$ cat src/rtl/spi_rx_pkg.sv
// Shared types and constants for the SPI LCD receive path.
package spi_rx_pkg;
  localparam int SPI_BITS  = 8;
  localparam int BIT_CNT_W = $clog2(SPI_BITS);

  typedef struct packed {
    logic                dc;
    logic [SPI_BITS-1:0] data;
  } rx_entry_t;

  typedef enum logic {
    ST_IDLE  = 1'b0,
    ST_SHIFT = 1'b1
  } rx_state_e;
endpackage

$ cat src/rtl/spi_rx_fifo.sv
// Receive FIFO holding {dc, data} entries; a push while full is accepted only
// when a pop frees a slot on the same edge.
module spi_rx_fifo
  import spi_rx_pkg::*;
#(
  parameter int DEPTH = 4
) (
  input  logic      clk,
  input  logic      reset_n,
  input  logic      push,
  input  rx_entry_t push_data,
  input  logic      pop,
  output rx_entry_t head,
  output logic      full,
  output logic      empty
);
  localparam int AW = $clog2(DEPTH);
  localparam logic [AW-1:0] PTR_ONE = AW'(1);

  rx_entry_t       mem_q [DEPTH];
  logic [AW-1:0]   wr_ptr_q, rd_ptr_q;
  logic [AW:0]     count_q;
  logic            wr_en, rd_en;

  assign full  = (count_q == (AW+1)'(DEPTH));
  assign empty = (count_q == '0);
  assign wr_en = push && (!full || pop);
  assign rd_en = pop && !empty;
  // Head reads as zero while empty so the outputs are clean after reset.
  assign head  = empty ? '0 : mem_q[rd_ptr_q];

  always_ff @(posedge clk) begin
    if (wr_en) mem_q[wr_ptr_q] <= push_data;
  end

  always_ff @(posedge clk or negedge reset_n) begin
    if (!reset_n) begin
      wr_ptr_q <= '0;
      rd_ptr_q <= '0;
      count_q  <= '0;
    end else begin
      if (wr_en) wr_ptr_q <= wr_ptr_q + PTR_ONE;
      if (rd_en) rd_ptr_q <= rd_ptr_q + PTR_ONE;
      case ({wr_en, rd_en})
        2'b10:   count_q <= count_q + (AW+1)'(1);
        2'b01:   count_q <= count_q - (AW+1)'(1);
        default: count_q <= count_q;
      endcase
    end
  end
endmodule

$ cat src/rtl/spi_lcd_rx.sv
// SPI mode-0 target for LCD traffic: synchronizes the SPI pins into clk,
// assembles MSB-first bytes tagged with lcd_dc and queues them in a FIFO.
module spi_lcd_rx
  import spi_rx_pkg::*;
#(
  parameter int FIFO_DEPTH  = 4,
  parameter int SYNC_STAGES = 2
) (
  input  logic       clk,
  input  logic       reset_n,
  input  logic       spi_clk,
  input  logic       spi_mosi,
  input  logic       spi_cs_n,
  input  logic       lcd_dc,
  output logic [7:0] rx_data,
  output logic       rx_dc,
  output logic       rx_valid,
  input  logic       rx_ready,
  output logic       overflow,
  output logic       frame_err,
  input  logic       clear,
  output logic       dbg_state
);
  logic [SYNC_STAGES-1:0] sclk_sync_q, mosi_sync_q, cs_sync_q, dc_sync_q;
  logic                   sclk_s, mosi_s, cs_s, dc_s;
  logic                   sclk_prev_q, cs_prev_q;
  rx_state_e              state_q, state_d;
  logic [BIT_CNT_W-1:0]   bit_cnt_q, bit_cnt_d;
  logic [SPI_BITS-1:0]    shift_q, shift_d;
  logic                   overflow_q, overflow_d;
  logic                   frame_err_q, frame_err_d;
  logic                   sample, cs_fall, shift_en, abort, push, pop;
  logic                   fifo_full, fifo_empty;
  rx_entry_t              push_entry, head;

  // All four pins share one depth so data, dc and cs stay aligned with the clock.
  always_ff @(posedge clk or negedge reset_n) begin
    if (!reset_n) begin
      sclk_sync_q <= '0;
      mosi_sync_q <= '0;
      cs_sync_q   <= '1;
      dc_sync_q   <= '0;
      sclk_prev_q <= 1'b0;
      cs_prev_q   <= 1'b1;
    end else begin
      sclk_sync_q[0] <= spi_clk;
      mosi_sync_q[0] <= spi_mosi;
      cs_sync_q[0]   <= spi_cs_n;
      dc_sync_q[0]   <= lcd_dc;
      for (int i = 1; i < SYNC_STAGES; i++) begin
        sclk_sync_q[i] <= sclk_sync_q[i-1];
        mosi_sync_q[i] <= mosi_sync_q[i-1];
        cs_sync_q[i]   <= cs_sync_q[i-1];
        dc_sync_q[i]   <= dc_sync_q[i-1];
      end
      sclk_prev_q <= sclk_s;
      cs_prev_q   <= cs_s;
    end
  end

  assign sclk_s  = sclk_sync_q[SYNC_STAGES-1];
  assign mosi_s  = mosi_sync_q[SYNC_STAGES-1];
  assign cs_s    = cs_sync_q[SYNC_STAGES-1];
  assign dc_s    = dc_sync_q[SYNC_STAGES-1];
  assign sample  = sclk_s && !sclk_prev_q && !cs_s;
  assign cs_fall = cs_prev_q && !cs_s;

  always_ff @(posedge clk or negedge reset_n) begin
    if (!reset_n) state_q <= ST_IDLE;
    else          state_q <= state_d;
  end

  always_comb begin
    state_d = state_q;
    case (state_q)
      ST_IDLE:  if (cs_fall) state_d = ST_SHIFT;
      ST_SHIFT: if (cs_s)    state_d = ST_IDLE;
      default:  state_d = ST_IDLE;
    endcase
  end

  always_comb begin
    shift_en    = (state_q == ST_SHIFT) && sample;
    abort       = (state_q == ST_SHIFT) && cs_s;
    push        = shift_en && (bit_cnt_q == BIT_CNT_W'(SPI_BITS-1));
    frame_err_d = abort && (bit_cnt_q != '0);
    bit_cnt_d   = bit_cnt_q;
    shift_d     = shift_q;
    if (abort) begin
      bit_cnt_d = '0;
      shift_d   = '0;
    end else if (shift_en) begin
      bit_cnt_d = bit_cnt_q + BIT_CNT_W'(1);
      shift_d   = {shift_q[SPI_BITS-2:0], mosi_s};
    end
    // A drop on this edge outranks a clear request.
    if (push && fifo_full && !pop) overflow_d = 1'b1;
    else if (clear)                overflow_d = 1'b0;
    else                           overflow_d = overflow_q;
  end

  always_ff @(posedge clk or negedge reset_n) begin
    if (!reset_n) begin
      bit_cnt_q   <= '0;
      shift_q     <= '0;
      overflow_q  <= 1'b0;
      frame_err_q <= 1'b0;
    end else begin
      bit_cnt_q   <= bit_cnt_d;
      shift_q     <= shift_d;
      overflow_q  <= overflow_d;
      frame_err_q <= frame_err_d;
    end
  end

  assign push_entry = '{dc: dc_s, data: {shift_q[SPI_BITS-2:0], mosi_s}};
  assign pop        = rx_valid && rx_ready;

  spi_rx_fifo #(.DEPTH(FIFO_DEPTH)) u_fifo (
    .clk       (clk),
    .reset_n   (reset_n),
    .push      (push),
    .push_data (push_entry),
    .pop       (pop),
    .head      (head),
    .full      (fifo_full),
    .empty     (fifo_empty)
  );

  assign rx_valid  = !fifo_empty;
  assign rx_data   = head.data;
  assign rx_dc     = head.dc;
  assign overflow  = overflow_q;
  assign frame_err = frame_err_q;
  assign dbg_state = state_q;
endmodule

$ cat config.mk
export PLATFORM = ihp-sg13g2
export DESIGN_NAME = spi_lcd_rx
export DESIGN_NICKNAME = d
export VERILOG_FILES = /design/src/rtl/spi_rx_pkg.sv /design/src/rtl/spi_rx_fifo.sv /design/src/rtl/spi_lcd_rx.sv
export SDC_FILE = /design/constraint.sdc
export NUM_CORES = 1
export LEC_CHECK = 0
export ABC_AREA = 1
export BUFFER_PORTS_ARGS = -buffer_cell sg13g2_buf_2
export CAP_MARGIN = 5
export CELL_PAD_IN_SITES_DETAIL_PLACEMENT = 0
export CELL_PAD_IN_SITES_GLOBAL_PLACEMENT = 1
export CORE_ASPECT_RATIO = 2
export CORE_UTILIZATION = 51
export DETAILED_ROUTE_END_ITERATION = 6
export HOLD_SLACK_MARGIN = 0.02
export PLACE_DENSITY_LB_ADDON = 0.12
export SYNTH_ARGS = -nofsm -noshare
export SYNTH_HDL_FRONTEND = slang
export SYNTH_SLANG_ARGS = --single-unit
$ cat constraint.sdc
create_clock -name clk -period 2.15 [get_ports clk]
set_input_delay 0.1075 -clock clk [delete_from_list [all_inputs] [get_ports clk]]
set_output_delay 0.1075 -clock clk [all_outputs]
set_load 0.005 [all_outputs]
==> metrics.cfg <==
[status]
status = complete, but fails checks
violations = fanout limit

[synthesis]
synth.area.top_cells = dfrbpq_1, o21ai_1, nand2_1, a21oi_1, nand2b_1
yosysSeqAreaShare_pct = 61.6
synth_comb_area_leader = simple AND/OR/NAND/NOR gates
avgSynthCellArea_um2 = 17.4
yosys.area.top_type = dfrbpq_1
synth.top_cell.area_share_pct = 61.6
synth_compound_area_share_pct = 13.4
synthMuxAreaShare_pct = 0
synth_cell_types = 21
synthesis.area_um2 = 5250
ys_warn_count = 1
synthXorXnorAreaFrac_pct = 1.66
synth-simple-area-share_pct = 16.2
synth-seq-cells = 66
synth_cells = 301

[finish]
design_area_um2 = 6590
seq_area_um2 = 3230
diodes = 0
multi_input_area_um2 = 1640
layout_common_cells = dfrbpq_1, o21ai_1, nand2_1, inv_1, tiehi
fillers = 494
layout_commonest_cell = dfrbpq_1
layout-drive-gt1-share_pct = 10.4
area_delta_synth_final_pct = 25.6
nNetsFinal = 400

[sta]
tightest_slew_ps = 306
setup_viol = 0
min_period_ps = 1420
clock_skew_ps = 5.30
drv_fanout = 1
rsz0062_at_grt = no
holdWs_ps = 65.0
fmax_mhz = 706
max_slew_margin_pct = 87.8
finalSetupTns_ps = 0
fin_crit_sh_pct = 65.9
finalHoldViolCount = 0
slew_violations = 0

[floorplan]
initial_utilization_pct = 52.8
core_um2 = 9940
die_h_um = 178
die_area_um2 = 19000
ios = 21
row_count = 37
tapcell.inserted = 0
fp.dieW_um = 107

[hold_path]
min_from = rx_ready
holdPathStages = 4
hold_path_class = in2reg
hold_end = overflow

[clock_network]
root_buffer = buf_8
clockBufferDepth = 2
cts_resized = 0
clk_latency_ps = 290
numCtsBuffers = 17
htreeDepth = 4
cts_tree = built
clkTransAtPathRegs_ps = 30
cts.sinks = 66
postCtsSetupRepairBufs = 0

[route]
ant_nets = 0
vias_per_cell = 5.50
num_vias = 2224
wire_per_inst_um = 21.8
wirelength_um = 8810
drt_iter0_markers = 105
drtPass1Iterations = 4
drcViolationCount = 0

[global_routing]
grt_pass1_vias = 2146
antenna_found_initial = 0
grt_pass1_wl_um = 14000
grt_use_total_pct = 7.19
grt_overflow = 0
grt_max_degree = 17

[setup_path]
critPathLaunch = bit_cnt_q[0]
critPathMaxFanout = 8
end_kind = register
critical_path_class = reg2reg
crit_path_start_kind = register
rrSetupSlack_ps = 730
r2r_cells = 7
critPathRequiredTime_ps = 2300
timing.rr.start = bit_cnt_q[0]
arrival_ps = 1570
rr_endpoint = u_fifo.mem_q[3][1]

[power_and_ir_drop]
power_density_nw_per_um2 = 586
vdd_drop_max_mv = 3.98
leakage_nw = 253

[job]
drv_cap = 0

[placed_design]
port_buffers = 20
gp_congestion = 0.493
hpwl_um = 6660
placed_cell_area_um2 = 5670

[routing by layer]
layer | share of wire, % | global-route usage, % | wire length [µm]
Metal2 | 63 | 20.6 | 5530
Metal3 | 35 | 9.29 | 3070
Metal4 | 2.4 | 0 | 207
Metal5 | 0 | 0 | 0
[critical path, cell delays in order (launching register included)]
cell and delay [ps]:
dfrbpq_1 220, nand2_2 80, nor2_1 80, nand2_2 110
nor2b_2 160, nand3_1 310, buf_1 190, o21ai_1 120
[through the flow]
step / setup WS [ps] / power, W / util [%] / cells
after floorplan: 1140 / 0.00208 / - / 336
after global placement: 798 / 0.00229 / 57.1 / 367
after detailed placement: 760 / 0.00230 / 57.1 / 367
after CTS: 737 / 0.00389 / 66.2 / 403
after global routing: 574 / 0.00401 / 66.4 / 404
final: 733 / 0.00387 / 66.4 / 404
[final cells by class]
cell class,count,area share [%]
sequential,66,49.0
multi-input combinational,188,24.9
clock buffer,17,11.4
timing repair buffer,49,6.77
tie,36,3.96
inverter,34,2.83
clock inverter,14,1.16
[registers in the layout, indices dropped and copies added (netlist names), 2 cells and up]
name,count
bit_cnt_q,3
cs_sync_q,2
dc_sync_q,2
mosi_sync_q,2
sclk_sync_q,2
shift_q,7
u_fifo.count_q,3
u_fifo.mem_q,36
u_fifo.rd_ptr_q,2
u_fifo.wr_ptr_q,2
[logic make-up (layout without fill, tap and decap cells)]
family                 count (synthesis)  after routing
other                                  1             36
flip-flops                            66             66
AO/OA/AOI/OAI                         77             77
AND/OR/NAND/NOR                      105            105
XOR/XNOR                               6              6
buffers and inverters                 46            114
[synthesized netlist by cell type (all sizes together)]
library cell and number:
nor2 10, xnor2 4, o21ai 55, nor3 1
and3 1, nand3 16, inv 34, buf 12
a21oi 21, tiehi 1, a21o 1, nand2b 20
nor2b 1, xor2 2, dfrbpq 66, nand2 56
[power breakdown]
part           total [W]  internal [W]  switching (W)
registers        0.00177       0.00174      0.0000250
logic           0.000522      0.000208       0.000314
clock network    0.00158       0.00113       0.000446
total            0.00387       0.00308       0.000785
[how the worst max path moves through the flow]
stage,to,depth (start not counted)
3_5_place_dp,u_fifo.mem_q[3][1],7
2_1_floorplan,u_fifo.mem_q[1][1],8
5_1_grt,u_fifo.mem_q[3][5],8
4_1_cts,rx_data[6],7
3_3_place_gp,u_fifo.mem_q[3][6],7
6_report,u_fifo.mem_q[3][1],7
[what timing repair did]
action | in CTS | in global routing
endpoints found under the setup margin | 0 | 0
hold buffers | 5 | 1
endpoints found under the hold margin | 5 | 2
Note: power is estimated with default switching activity, not from simulation.
